## src/rtl/sipo_deframer_pkg.sv

```systemverilog
// Shared definitions for the serial front-end blocks: FSM state encoding.
package sipo_pkg;

  localparam logic ST_IDLE  = 1'b0;
  localparam logic ST_SHIFT = 1'b1;

  typedef enum logic {
    S_IDLE  = ST_IDLE,
    S_SHIFT = ST_SHIFT
  } state_e;

endpackage

```

## src/rtl/sipo_deframer_if.sv

```systemverilog
// Serial input / parallel output bundle of the deframer.
// Handshake: a serial bit is transferred on every rising clk edge where
// serial_valid is 1 (no back-pressure); frame_start is only meaningful
// together with serial_valid. On the output side load is a one-cycle
// strobe telling the downstream register to capture parallel_out.
interface sipo_deframer_if #(
  parameter int WIDTH = 4
);
  logic             serial_in;
  logic             serial_valid;
  logic             frame_start;
  logic [WIDTH-1:0] parallel_out;
  logic             load;
  logic             busy;
  logic             frame_err;
  logic             dbg_state;

  modport master (
    output serial_in, serial_valid, frame_start,
    input  parallel_out, load, busy, frame_err, dbg_state
  );

  modport slave (
    input  serial_in, serial_valid, frame_start,
    output parallel_out, load, busy, frame_err, dbg_state
  );
endinterface

```

## src/rtl/sipo_deframer.sv

```systemverilog
// Serial-in parallel-out deframer: assembles framed serial bits into a
// WIDTH-bit word and strobes load for one cycle when a frame completes.
module sipo_deframer
  import sipo_pkg::*;
#(
  parameter int WIDTH     = 4,
  parameter int MSB_FIRST = 1
) (
  input logic            clk,
  input logic            rst,
  sipo_deframer_if.slave bus
);

  localparam int             CW       = $clog2(WIDTH + 1);
  localparam logic [CW-1:0]  LAST_CNT = CW'(WIDTH - 1);

  state_e           r_state, w_state_nxt;
  logic [CW-1:0]    r_cnt, w_cnt_nxt;
  logic [WIDTH-1:0] r_sr, w_sr_nxt;
  logic [WIDTH-1:0] r_po, w_po_nxt;
  logic             r_load, w_load_nxt;
  logic             r_err, w_err_nxt;
  logic [WIDTH-1:0] w_word;

  // Append one bit to a partial word in the configured bit order.
  function automatic logic [WIDTH-1:0] insert_bit(input logic [WIDTH-1:0] word,
                                                  input logic b);
    logic [WIDTH:0] t;
    if (MSB_FIRST != 0) begin
      t = {word, b};
      return t[WIDTH-1:0];
    end else begin
      t = {b, word};
      return t[WIDTH:1];
    end
  endfunction

  // Next-state logic: accept bits, restart on frame_start, complete at WIDTH bits.
  always_comb begin
    w_state_nxt = r_state;
    w_cnt_nxt   = r_cnt;
    w_sr_nxt    = r_sr;
    w_po_nxt    = r_po;
    w_load_nxt  = 1'b0;
    w_err_nxt   = 1'b0;
    w_word      = '0;
    if (bus.serial_valid) begin
      if (bus.frame_start) begin
        // A start bit inside a frame aborts it; the bit still opens a new one.
        w_err_nxt = (r_state == S_SHIFT);
        w_word    = insert_bit('0, bus.serial_in);
        if (WIDTH == 1) begin
          w_po_nxt    = w_word;
          w_load_nxt  = 1'b1;
          w_sr_nxt    = '0;
          w_cnt_nxt   = '0;
          w_state_nxt = S_IDLE;
        end else begin
          w_sr_nxt    = w_word;
          w_cnt_nxt   = CW'(1);
          w_state_nxt = S_SHIFT;
        end
      end else if (r_state == S_SHIFT) begin
        w_word = insert_bit(r_sr, bus.serial_in);
        if (r_cnt == LAST_CNT) begin
          w_po_nxt    = w_word;
          w_load_nxt  = 1'b1;
          w_sr_nxt    = '0;
          w_cnt_nxt   = '0;
          w_state_nxt = S_IDLE;
        end else begin
          w_sr_nxt  = w_word;
          w_cnt_nxt = r_cnt + CW'(1);
        end
      end
      // Bits without frame_start while idle are dropped silently.
    end
  end

  // State and output registers with synchronous active-low reset.
  always_ff @(posedge clk) begin
    if (!rst) begin
      r_state <= S_IDLE;
      r_cnt   <= '0;
      r_sr    <= '0;
      r_po    <= '0;
      r_load  <= 1'b0;
      r_err   <= 1'b0;
    end else begin
      r_state <= w_state_nxt;
      r_cnt   <= w_cnt_nxt;
      r_sr    <= w_sr_nxt;
      r_po    <= w_po_nxt;
      r_load  <= w_load_nxt;
      r_err   <= w_err_nxt;
    end
  end

  assign bus.parallel_out = r_po;
  assign bus.load         = r_load;
  assign bus.frame_err    = r_err;
  assign bus.busy         = (r_state == S_SHIFT);
  assign bus.dbg_state    = logic'(r_state);

endmodule

```

## src/flat_wrapper.sv

```systemverilog
// flat-port wrapper written by rule: the top's interface ports become plain ports
module sipo_deframer_flat import sipo_pkg::*;
#(
  parameter int WIDTH     = 4,
  parameter int MSB_FIRST = 1
)
  (clk, rst, bus_serial_in, bus_serial_valid, bus_frame_start, bus_parallel_out, bus_load, bus_busy, bus_frame_err, bus_dbg_state);
  sipo_deframer_if #(.WIDTH(WIDTH)) bus_i ();
  input logic clk;
  input logic rst;
  input wire logic [$bits(bus_i.serial_in)-1:0] bus_serial_in;
  input wire logic [$bits(bus_i.serial_valid)-1:0] bus_serial_valid;
  input wire logic [$bits(bus_i.frame_start)-1:0] bus_frame_start;
  output wire logic [$bits(bus_i.parallel_out)-1:0] bus_parallel_out;
  output wire logic [$bits(bus_i.load)-1:0] bus_load;
  output wire logic [$bits(bus_i.busy)-1:0] bus_busy;
  output wire logic [$bits(bus_i.frame_err)-1:0] bus_frame_err;
  output wire logic [$bits(bus_i.dbg_state)-1:0] bus_dbg_state;
  assign bus_i.serial_in = bus_serial_in;
  assign bus_i.serial_valid = bus_serial_valid;
  assign bus_i.frame_start = bus_frame_start;
  assign bus_parallel_out = bus_i.parallel_out;
  assign bus_load = bus_i.load;
  assign bus_busy = bus_i.busy;
  assign bus_frame_err = bus_i.frame_err;
  assign bus_dbg_state = bus_i.dbg_state;
  sipo_deframer #(.WIDTH(WIDTH), .MSB_FIRST(MSB_FIRST)) u_core (.clk(clk), .rst(rst), .bus(bus_i));
endmodule
```

## config.mk

```make
export PLATFORM = ihp-sg13g2
export DESIGN_NAME = sipo_deframer_flat
export DESIGN_NICKNAME = d
export VERILOG_FILES = /design/src/rtl/sipo_deframer_pkg.sv /design/src/rtl/sipo_deframer_if.sv /design/src/rtl/sipo_deframer.sv /design/src/flat_wrapper.sv
export SDC_FILE = /design/constraint.sdc
export NUM_CORES = 1
export LEC_CHECK = 0
export BUFFER_PORTS_ARGS = -buffer_cell sg13g2_buf_1
export CORE_AREA = 18 18 81 84
export CTS_BUF_LIST = sg13g2_buf_4 sg13g2_buf_8
export CTS_CLUSTER_SIZE = 6
export DETAILED_ROUTE_END_ITERATION = 7
export DIE_AREA = 0 0 99 102
export PLACE_DENSITY = 0.45
export SETUP_SLACK_MARGIN = 0.2
export SYNTH_ARGS = -nofsm -noshare
export SYNTH_HDL_FRONTEND = slang
export SYNTH_SLANG_ARGS = --single-unit
```

## constraint.sdc

```tcl
create_clock -name clk -period 1.28 [get_ports clk]
set_input_delay 0.256 -clock clk [delete_from_list [all_inputs] [get_ports clk]]
set_output_delay 0.256 -clock clk [all_outputs]
set_load 0.005 [all_outputs]
```

# --- Word-level counts from Yosys, hierarchy flattened ---
# Index checks and enable logic that the tools add are counted.
# W data, S select, Z words.
totals:
  output_inout_bits: 8
  in_bits: 5
  wordCells: 27
  reg_bits: 13
op_classes:
  mux: 10
  n_reduce_logical: 5
  n_addsub: 1
  bitwise: 4
  n_eq_ne: 1
ops:
  columns: ["operator", "count"]
  rows:
  - ["$mux W3", 6]
  - ["$mux W1", 4]
  - ["$not A1 Y1", 4]
  - ["$reduce_and A4 Y1", 1]
  - ["$reduce_or A4 Y1", 1]
  - ["$add A3 B1 Y3 const B", 1]
  - ["$eq A3 B2 Y1 const B", 1]
  - ["$reduce_and A3 Y1", 1]
  - ["$reduce_and A2 Y1", 1]
  - ["$reduce_bool A2 Y1", 1]

# --- Depth between registers and ports, before layout ---
# Gate-level depths: netlist of run 1.
logic_depth:
  ltp_word: 4
  ltp_mapped: 4
  mapped_depth_nobuf: 3

# --- Least setup slack after synthesis of run 1 ---
# OpenSTA, ideal clock, no wires.
synth_path:
  path_kind: "register -> register"
  from: "register u_core.r_cnt[0]"
  to: "register u_core.r_po[0], in the netlist u_core.bus.parallel_out[0]"
  period_less_slack_ns: 0.825
  slack_ns: 0.455
  required_time_ns: 1.162
  n_path_buf: 1
  setup_ns: 0.118
  stages_incl_launch_ff: 5
  t_arrival_ns: 0.707
  path_cell_list: "dfrbpq_1 > nand3b_1 > or3_1 > buf_4 > mux2_1"
synth_via:
  elab_chain_len: 2
synth_rtl:
  columns: ["item", "line", "rtl"]
  rows:
  - ["start: declaration", "sipo_deframer.sv:18", "logic [CW-1:0] r_cnt, w_cnt_nxt;"]
  - ["start signal: assignment", "sipo_deframer.sv:91", "r_cnt <= w_cnt_nxt;"]
  - ["$eq A3 B2 Y1", "sipo_deframer.sv:65", "if (r_cnt == LAST_CNT) begin"]
  - ["$reduce_and A4 Y1 (no source line)", null, null]
  - ["end signal: assignment", "sipo_deframer.sv:93", "r_po <= w_po_nxt;"]
  - ["end: declaration", "sipo_deframer.sv:20", "logic [WIDTH-1:0] r_po, w_po_nxt;"]
# No other way between the ends.
# A chain may end at the register's enable or synchronous reset.

# --- Worst setup path in the final report of run 1 ---
layout_path:
  from: "register u_core.r_cnt[0]"
  to: "register u_core.r_po[1], in the netlist u_core.bus.parallel_out[1]"
# Same word-level chain as after synthesis.

==> results of run 1 <==
[cell families (layout without fill, tap and decap cells)]
kind of cell	Yosys count	after routing	share of synthesized area [%]
buf+inv	6	20	4.092
simple gates	26	26	21.93
compound gates	8	8	6.707
xor+xnor	2	2	2.619
mux	4	4	6.547
flops	13	13	57.45
other cells	1	13	0.6547
[metrics by stage]
stage / util (%) / power [mW] / hold WS (ns)
after detailed placement: 31.49 / 0.6010 / 0.2933
final: 32.71 / 0.7707 / 0.2898
after global routing: 32.71 / 0.7970 / 0.3128
after floorplan: - / 0.5886 / 0.2712
after global placement: 31.49 / 0.6017 / 0.2877
after CTS: 32.71 / 0.7747 / 0.2941
[state kept, by name (all words and copies together), names as in the netlist]
register                 cells
u_core.bus.load              1
u_core.r_sr                  3
u_core.bus.parallel_out      4
u_core.bus.frame_err         1
u_core.r_cnt                 3
u_core.bus.busy              1
[report_power, final]
part / internal (mW) / switching, mW / total [mW]
sequential: 0.557 / 0.00486 / 0.561
clock: 0.0889 / 0.0886 / 0.178
combinational: 0.0111 / 0.0206 / 0.0317
total: 0.657 / 0.114 / 0.771
[synthesized netlist by cell type, drive strengths merged]
cell and count:
dfrbpq 13, and2 9, nand2 7, o21ai 5
mux2 4, buf 3, inv 3, nand3 3
a21oi 2, nand3b 2, xnor2 2, a22oi 1
and3 1, and4 1, nor2 1, nor3 1
or3 1, tiehi 1
[layer usage]
| metal | global-route usage (%) | vias up |
|---|---|---|
| Metal1 | - | 251 |
| Metal2 | 6.394 | 178 |
| Metal3 | 3.865 | 0 |
| Metal4 | 0 | 0 |
| Metal5 | 0 | - |
[critical path, stage by stage, from the launching register on]
cell      delay (ns)
dfrbpq_1        0.22
nand3b_1        0.18
or3_1           0.27
mux2_1          0.16
[layout make-up]
cell class / count / share of cell area, %
clock buffer: 3 / 3.320
clock inverter: 1 / 0.4149
sequential: 13 / 48.55
inverter: 3 / 1.245
multi-input combinational: 40 / 31.95
timing repair buffer: 13 / 7.331
tie: 13 / 7.192
[worst paths after layout]
check | start | endpoint | slack, ns | cells past startpoint
max | u_core.r_cnt[0]$_SDFFE_PN0P_ | u_core.bus.parallel_out[1]$_SDFFE_PN0P_ | 0.34 | 3
min | bus_serial_in | u_core.r_sr[0]$_SDFFE_PN0P_ | 0.29 | 3
max reg2reg | u_core.r_cnt[0]$_SDFFE_PN0P_ | u_core.bus.parallel_out[1]$_SDFFE_PN0P_ | 0.34 | 3
min reg2reg | u_core.r_cnt[2]$_SDFFE_PN0P_ | u_core.r_cnt[2]$_SDFFE_PN0P_ | 0.30 | 1
==> reports/results.tsv, run 1 <==
metric	value	unit
VDD IR max	3.029	mV
overflow left after global routing	0	
final standard cell count with taps included and fillers excluded	86	
Final #Nets	92	
average size of a mapped cell	18.48	um2
number of rows in the core area	17	
Clk pin slew, worst setup/hold paths	0.05	ns
Crit Path Max Fanout	5	
amount of wire on Metal3 after detailed routing	757	um
Clk Latency, worst-skew pair	0.18	ns
top cell type's share of synthesized area	57.45	%
die extent in y	102	um
footprint of the flip-flops and latches	636.9	um2
TritonCTS clock tree	done	
Synth Register Bits	13	
tightest slew margin relative to the limit	93.22	%
reported leakage power	171.4	nW
number of antenna violations at the first check in global routing	0	
warning count from the yosys run	1	
largest net degree at the start of global routing	9	
post-cts hold buffer count	0	
required time reported for the critical path endpoint	1.34	ns
via/cell ratio	4.988	
placeable core area	4010	um2
unrepaired setup endpoints after global routing	no	
half-perimeter wire length of the detailed placement result	1302	um
violation count after the first detailed-routing iteration	31	
cell count after synthesis	60	
Port Buffers	12	
global placer's final weighted congestion	0.4593	
worst setup timing slack at the placement stage	0.3132	ns
Well-Tap Cells	0	
count of cell types in the netlist	19	
Routed Metal4 length	0	um
Die Footprint	10100	um2
setup-violating endpoint count in the final report	0	
number of gates resized after cts	0	
part of the Yosys area used for sequential elements	57.45	%
initial cell density of the core	27.65	%
post-route cell area	1312	um2
most area-consuming cells after synthesis	dfrbpq_1, and2_1, mux2_1	
share of the clock period used by the worst path	73.09	%
data arrival time of the critical path	1.00	ns
number of failing hold endpoints at the final stage	0	
Global Route Usage Sum	2.503	%
top layer in use	Metal3	
Synth-to-Final Area Change	18.33	%
accumulated negative setup slack	0	ns
clock buffer depth	2	
status	finished clean	
area used by multi-input combinational logic	419.1	um2
commonest cells after routing, fill and taps aside	dfrbpq_1, tiehi, buf_1	
Max Transition Viols Final	0	
start-to-end type of the worst setup path	register to register	
cell at the root of the clock tree	buf_4	
sort of element at the end of the critical path	register	
detailed-route DRC error count	0	
instance area at placement	1263	um2
WL per Instance	18.63	um
Metal2 WL	844	um
Via Count	429	
number of detailed-routing iterations run before antenna repair	2	
number of cells in the design after placement	82	
diode insertion count for antenna repair	0	
share of post-route cells with drive strength above 1	5.814	%
Power Dens Cells	587.5	nW/um2
clock buffers created by TritonCTS	3	
PnR worst setup slack	0.3445	ns
drt total wl	1602	um
global-route wire length before repair	2692	um
Clock Skews	0.004798	ns
number of nets still failing antenna checks after routing	0	
Fill cells	270	
type of origin of the critical path	register	
pins over their fanout limit	0	
reported max-cap violation count	0	
vias in the first global route	456	
number of sinks on the clock net	13	
maximum clock rate	1069	MHz
Cell Area, Synth	1109	um2
number of H-tree levels	1	
area leader, netlist	dfrbpq_1	
io pins	13	
slew at the pin closest to its max-slew limit	0.1699	ns
path category of the worst min-delay check	input pin to register	
number of buffers inserted by post-CTS setup repair	0	
post-route minimum period	0.9355	ns
Die Width	99	um
Power figures use the tool's default switching activity.
==> run 2, diff against run 1 <==
Clock period 1.28 ns to 0.96 ns, I/O delays scaled along.
==> reports/results.tsv, run 2 (synthesis results as in run 1) <==
metric	value	unit	change
commonest cells after routing, fill and taps aside	buf_1, tiehi, dfrbpq_1		
Crit Path Max Fanout	5		unchanged
tightest slew margin relative to the limit	93.79	%	+0.57 points
delay of the slowest cell on the worst path	0.22	ns	-0.05 ns
Metal2 WL	914	um	+8.3%
sort of element at the end of the critical path	register		
WL per Instance	17.53	um	-5.9%
initial cell density of the core	27.65	%	unchanged
Hold EP	u_core.r_sr[0]$_SDFFE_PN0P_		
number of failing hold endpoints at the final stage	0		unchanged
sequential group share of total power	72.1	%	-0.7 points
Synth-to-Final Area Change	26.68	%	
endpoint of the most critical register-to-register path	u_core.bus.parallel_out[2]$_SDFFE_PN0P_		
cell at the root of the clock tree	buf_4		
maximum clock rate	1277	MHz	+19%
vias in the first global route	503		+10%
Clk Latency, worst-skew pair	0.17	ns	about the same
global-route wire length before repair	2800	um	+4.0%
power share of the combinational group	5.5	%	+1.4 points
clock buffer depth	2		unchanged
reported max-cap violation count	0		unchanged
diode insertion count for antenna repair	0		unchanged
io pins	13		unchanged
Final #Nets	101		+9.8%
cell breakdown of the critical path	nand3b_1 -> or3_2 -> mux2_1		
drt total wl	1665	um	+3.9%
top layer in use	Metal4		
die extent in y	102	um	unchanged
placeable core area	4010	um2	unchanged
largest net degree at the start of global routing	9		unchanged
overflow left after global routing	0		unchanged
required time reported for the critical path endpoint	1.02	ns	-0.32 ns
setup-violating endpoint count in the final report	0		unchanged
Clk pin slew, worst setup/hold paths	0.05	ns	about the same
slew at the pin closest to its max-slew limit	0.1557	ns	-0.01419 ns
accumulated negative setup slack	0	ns	unchanged
Global Route Usage Sum	2.555	%	+0.052 points
setup slack, reg-to-reg	0.18	ns	-0.17 ns
Register-to-Register Path Depth	3		unchanged
path category of the worst min-delay check	input pin to register		
detailed-route DRC error count	0		unchanged
max reg flops	4		unchanged
Worst Hold Depth	3		unchanged
amount of wire on Metal3 after detailed routing	745	um	-1.6%
Clock Skews	0.002076	ns	-0.002722 ns
Die Footprint	10100	um2	unchanged
number of H-tree levels	1		unchanged
switching portion of total power	14.58	%	-0.21 points
share of post-route cells with drive strength above 1	11.58	%	+5.8 points
status	finished clean		
unrepaired setup endpoints after global routing	yes		
tightest hold margin	0.2187	ns	-0.07110 ns
number of antenna violations at the first check in global routing	0		unchanged
relative contribution of the clock network to total power	22.5	%	-0.5 points
global placer's final weighted congestion	0.4580		-0.28%
Power Dens Cells	739.3	nW/um2	+26%
clock buffers created by TritonCTS	3		unchanged
Via Count	472		+10%
via/cell ratio	4.968		-0.40%
commonest non-fill, non-tap cell in the layout	buf_1		
pins over their fanout limit	0		unchanged
half-perimeter wire length of the detailed placement result	1313	um	+0.90%
number of sinks on the clock net	13		unchanged
violation count after the first detailed-routing iteration	17		-45%
VDD IR max	2.961	mV	-2.3%
Routed Metal4 length	5	um	+5 um
share of the clock period used by the worst path	81.58	%	+8.5 points
Max Transition Viols Final	0		unchanged
number of detailed-routing iterations run before antenna repair	2		unchanged
data arrival time of the critical path	0.84	ns	-0.16 ns
reg2reg start	u_core.r_cnt[2]$_SDFFE_PN0P_		
slowest cell on the critical path	or3_2		
post-cts hold buffer count	0		unchanged
post-route minimum period	0.7831	ns	-0.1524 ns
Port Buffers	12		unchanged
Worst Hold Launch	bus_serial_in		
net switching power	0.1514	mW	+33%
type of origin of the critical path	register		
number of nets still failing antenna checks after routing	0		unchanged
Die Width	99	um	unchanged
number of rows in the core area	17		unchanged
reported leakage power	164.3	nW	-4.2%
start-to-end type of the worst setup path	register to register		
Cell Int Power	0.8867	mW	+35%
Well-Tap Cells	0		unchanged
TritonCTS clock tree	done		
## run 2: cell count changes in the layout (fill, tap and decap cells not counted)
| cell | before | now |
|---|---|---|
| dfrbpq_1 | 13 | 10 |
| dfrbpq_2 | 0 | 3 |
| buf_8 | 0 | 1 |
| nor2_1 | 1 | 0 |
| nor2_2 | 0 | 1 |
| buf_1 | 12 | 20 |
| or3_1 | 1 | 0 |
| or3_2 | 0 | 1 |
## run 2: area by class of cell
cell class	instances	area, um2
Multi-Input combinational cell	40	424.6
Inverter	3	16.33
Tie cell	13	94.35
Sequential cell	13	642.3
Clock inverter	1	5.443
Clock buffer	3	43.55
Timing Repair Buffer	22	177.8
Fill cell	280	2605
## run 2: per-layer routing
layer / track usage, % / vias up
Metal3: 4.051 / 2
Metal2: 6.394 / 201
Metal4: 0 / 0
Metal1: - / 269
Metal5: 0 / -
## run 2: timing repair
action	in CTS	in global routing
setup buffers	4	1
hold endpoints to repair	0	0
setup endpoints to repair	7	10
gates resized for setup	2	4
pin swaps	2	1
## run 2: through the flow
step	worst slack, ns	cell area, um2	instances	power, mW	utilization (%)
5_1_grt	0.1092	1404	95	1.073	35.02
3_3_place_gp	0.1012	1292	86	0.8055	32.22
2_1_floorplan	0.1448	1198	72	0.7859	-
3_5_place_dp	0.09276	1292	86	0.8046	32.22
4_1_cts	0.1625	1375	94	1.046	34.30
6_report	0.1769	1404	95	1.038	35.02
## run 2: worst max-delay path by stage
| stage | start | to | slack [ns] | depth (start not counted) |
|---|---|---|---|---|
| 2_1_floorplan | u_core.r_cnt[0]$_SDFFE_PN0P_ | u_core.bus.parallel_out[0]$_SDFFE_PN0P_ | 0.14 | 4 |
| 3_3_place_gp | bus_serial_valid | u_core.bus.parallel_out[2]$_SDFFE_PN0P_ | 0.10 | 4 |
| 3_5_place_dp | bus_serial_valid | u_core.bus.parallel_out[2]$_SDFFE_PN0P_ | 0.09 | 4 |
| 4_1_cts | u_core.r_cnt[2]$_SDFFE_PN0P_ | u_core.bus.parallel_out[2]$_SDFFE_PN0P_ | 0.16 | 3 |
| 5_1_grt | u_core.r_cnt[2]$_SDFFE_PN0P_ | u_core.bus.parallel_out[2]$_SDFFE_PN0P_ | 0.11 | 3 |
| 6_report | u_core.r_cnt[2]$_SDFFE_PN0P_ | u_core.bus.parallel_out[2]$_SDFFE_PN0P_ | 0.18 | 3 |
## run 2: critical path: cells and delay by family, from the launching register on
| family | cells | cell delay (ns) |
|---|---|---|
| flops | 1 | 0.19 |
| simple gates | 2 | 0.34 |
| mux | 1 | 0.15 |
## run 2: power by group through the flow
stage | clock [mW] | combinational (mW) | sequential, mW
after floorplan | 0 | 0.0269 | 0.759
after global placement | 0 | 0.0449 | 0.761
after detailed placement | 0 | 0.0443 | 0.760
after CTS | 0.246 | 0.0526 | 0.747
after global routing | 0.261 | 0.0643 | 0.748
final | 0.233 | 0.0567 | 0.748
==> run 3, diff against run 2 <==
Clock period 0.96 ns to 0.8 ns, I/O delays scaled along.
==> reports/results.tsv, run 3 (synthesis results as in run 1) <==
metric	value	unit	change
status	complete, but fails checks		
violated checks	negative setup slack		
vias in the first global route	581		+16%
drt total wl	1857	um	+12%
commonest cells after routing, fill and taps aside	buf_1, tiehi, dfrbpq_1		
io pins	13		unchanged
Pwr Total	1.298	mW	+25%
Register-to-Register Path Depth	6		+3
relative contribution of the clock network to total power	21.8	%	-0.7 points
Via Count	489		+3.6%
max reg flops	4		unchanged
overflow left after global routing	0		unchanged
Max Transition Viols Final	0		unchanged
Die Footprint	10100	um2	unchanged
tightest slew margin relative to the limit	94.73	%	+0.94 points
Worst Hold Depth	3		unchanged
VDD IR max	3.751	mV	+27%
WL per Instance	17.69	um	+0.91%
reported max-cap violation count	0		unchanged
Crit Path Max Fanout	3		-2
reported leakage power	158.6	nW	-3.4%
share of the clock period used by the worst path	105.1	%	+24 points
number of H-tree levels	1		unchanged
Clock Skews	0.001436	ns	-0.0006395 ns
Die Width	99	um	unchanged
Metal3 Track Usage GR	4.496	%	+0.45 points
Final #Nets	111		+9.9%
data arrival time of the critical path	0.90	ns	+0.06 ns
number of nets still failing antenna checks after routing	0		unchanged
power share of the combinational group	9.0	%	+3.5 points
post-route minimum period	0.8410	ns	+0.05789 ns
detailed-route DRC error count	0		unchanged
sort of element at the end of the critical path	register		
initial cell density of the core	27.65	%	unchanged
commonest non-fill, non-tap cell in the layout	buf_1		
Clk Latency, worst-skew pair	0.17	ns	about the same
Clk pin slew, worst setup/hold paths	0.05	ns	about the same
Synth-to-Final Area Change	44.68	%	
share of post-route cells with drive strength above 1	25.71	%	+14 points
pins over their fanout limit	0		unchanged
number of rows in the core area	17		unchanged
sequential group share of total power	69.3	%	-2.8 points
post-cts hold buffer count	0		unchanged
net switching power	0.1952	mW	+29%
Cell Int Power	1.102	mW	+24%
number of detailed-routing iterations run before antenna repair	4		+2
cell at the root of the clock tree	buf_4		
maximum clock rate	1189	MHz	-6.9%
PnR worst setup slack	-0.04102	ns	-0.2179 ns
post-route cell area	1604	um2	+14%
routing layer with the top usage in global route	Metal2		
Final Core Density	40.00	%	+5.0 points
Port Buffers	12		unchanged
largest net degree at the start of global routing	9		unchanged
global-route wire length before repair	3110	um	+11%
diode insertion count for antenna repair	0		unchanged
unrepaired setup endpoints after global routing	yes		
Power Dens Cells	809.1	nW/um2	+9.4%
via/cell ratio	4.657		-6.3%
number of cells in the design after placement	90		+4.7%
worst setup timing slack at the placement stage	-0.01219	ns	-0.1049 ns
half-perimeter wire length of the detailed placement result	1368	um	+4.2%
clock buffers created by TritonCTS	3		unchanged
number of sinks on the clock net	13		unchanged
final standard cell count with taps included and fillers excluded	105		+11%
die extent in y	102	um	unchanged
number of failing hold endpoints at the final stage	0		unchanged
Well-Tap Cells	0		unchanged
TritonCTS clock tree	done		
Global Route Usage Sum	2.826	%	+0.27 points
type of origin of the critical path	register		
clock buffer depth	2		unchanged
path category of the worst min-delay check	input pin to register		
Metal4 demand-to-capacity share in global routing	0	%	unchanged
instance area at placement	1326	um2	+2.7%
global placer's final weighted congestion	0.4737		+3.4%
Fill cells	259		-7.5%
placeable core area	4010	um2	unchanged
required time reported for the critical path endpoint	0.86	ns	-0.16 ns
violation count after the first detailed-routing iteration	25		+8
start-to-end type of the worst setup path	register to register		
number of antenna violations at the first check in global routing	0		unchanged
routing usage on Metal2	7.052	%	+0.66 points
setup-violating endpoint count in the final report	1		+1
switching portion of total power	15.04	%	+0.46 points
slew at the pin closest to its max-slew limit	0.1321	ns	-0.02356 ns
## run 3: worst paths after layout
check,startpoint,endpoint,slack (ns)
setup reg to reg,u_core.r_cnt[0]$_SDFFE_PN0P_,u_core.r_cnt[1]$_SDFFE_PN0P_,-0.04
hold reg to reg,u_core.r_sr[1]$_SDFFE_PN0P_,u_core.r_sr[2]$_SDFFE_PN0P_,0.30
hold / removal,bus_serial_in,u_core.r_sr[0]$_SDFFE_PN0P_,0.19
setup / recovery,u_core.r_cnt[0]$_SDFFE_PN0P_,u_core.r_cnt[1]$_SDFFE_PN0P_,-0.04
## run 3: through the flow
| stage | hold slack [ns] | setup TNS, ns |
|---|---|---|
| 3_5_place_dp | 0.2818 | -0.05217 |
| 6_report | 0.1906 | -0.04102 |
| 2_1_floorplan | 0.2721 | -0.06057 |
| 4_1_cts | 0.1886 | 0 |
| 3_3_place_gp | 0.2783 | -0.05939 |
| 5_1_grt | 0.2066 | -0.5865 |
## run 3: timing repair
item,in CTS,in global routing
setup buffers,10,1
hold endpoints to repair,0,0
endpoints found under the setup margin,19,21
gates resized for setup,9,18
pin swaps,4,7
## run 3: final cells by class
class                   instances  area (um2)  share of cell area [%]
clock buffers                   3       43.55                   2.715
clock inverters                 1       5.443                  0.3394
inverters                       3       21.77                   1.357
multi-input cells              40       437.3                   27.26
flip-flops and latches         13       640.5                   39.93
tie cells                      13       94.35                   5.882
repair buffers                 32       361.1                   22.51
## run 3: critical path, stage by stage, from the launching register on
cell and delay (ns):
dfrbpq_2 0.19, buf_1 0.08, buf_8 0.07, buf_8 0.06, nand3_1 0.08, xnor2_1 0.11
and3_1 0.13
## run 3: metal layers
layer   vias up  wire (um)
Metal1      288          -
Metal4        0         21
Metal2      197       1055
Metal5        -          0
Metal3        4        780
## run 3: power by group through the flow
stage / combinational [mW] / sequential [mW] / clock [mW]
4_1_cts: 0.0771 / 0.897 / 0.296
3_5_place_dp: 0.0609 / 0.911 / 0
5_1_grt: 0.128 / 0.897 / 0.327
6_report: 0.116 / 0.899 / 0.282
2_1_floorplan: 0.0328 / 0.912 / 0
3_3_place_gp: 0.0616 / 0.911 / 0
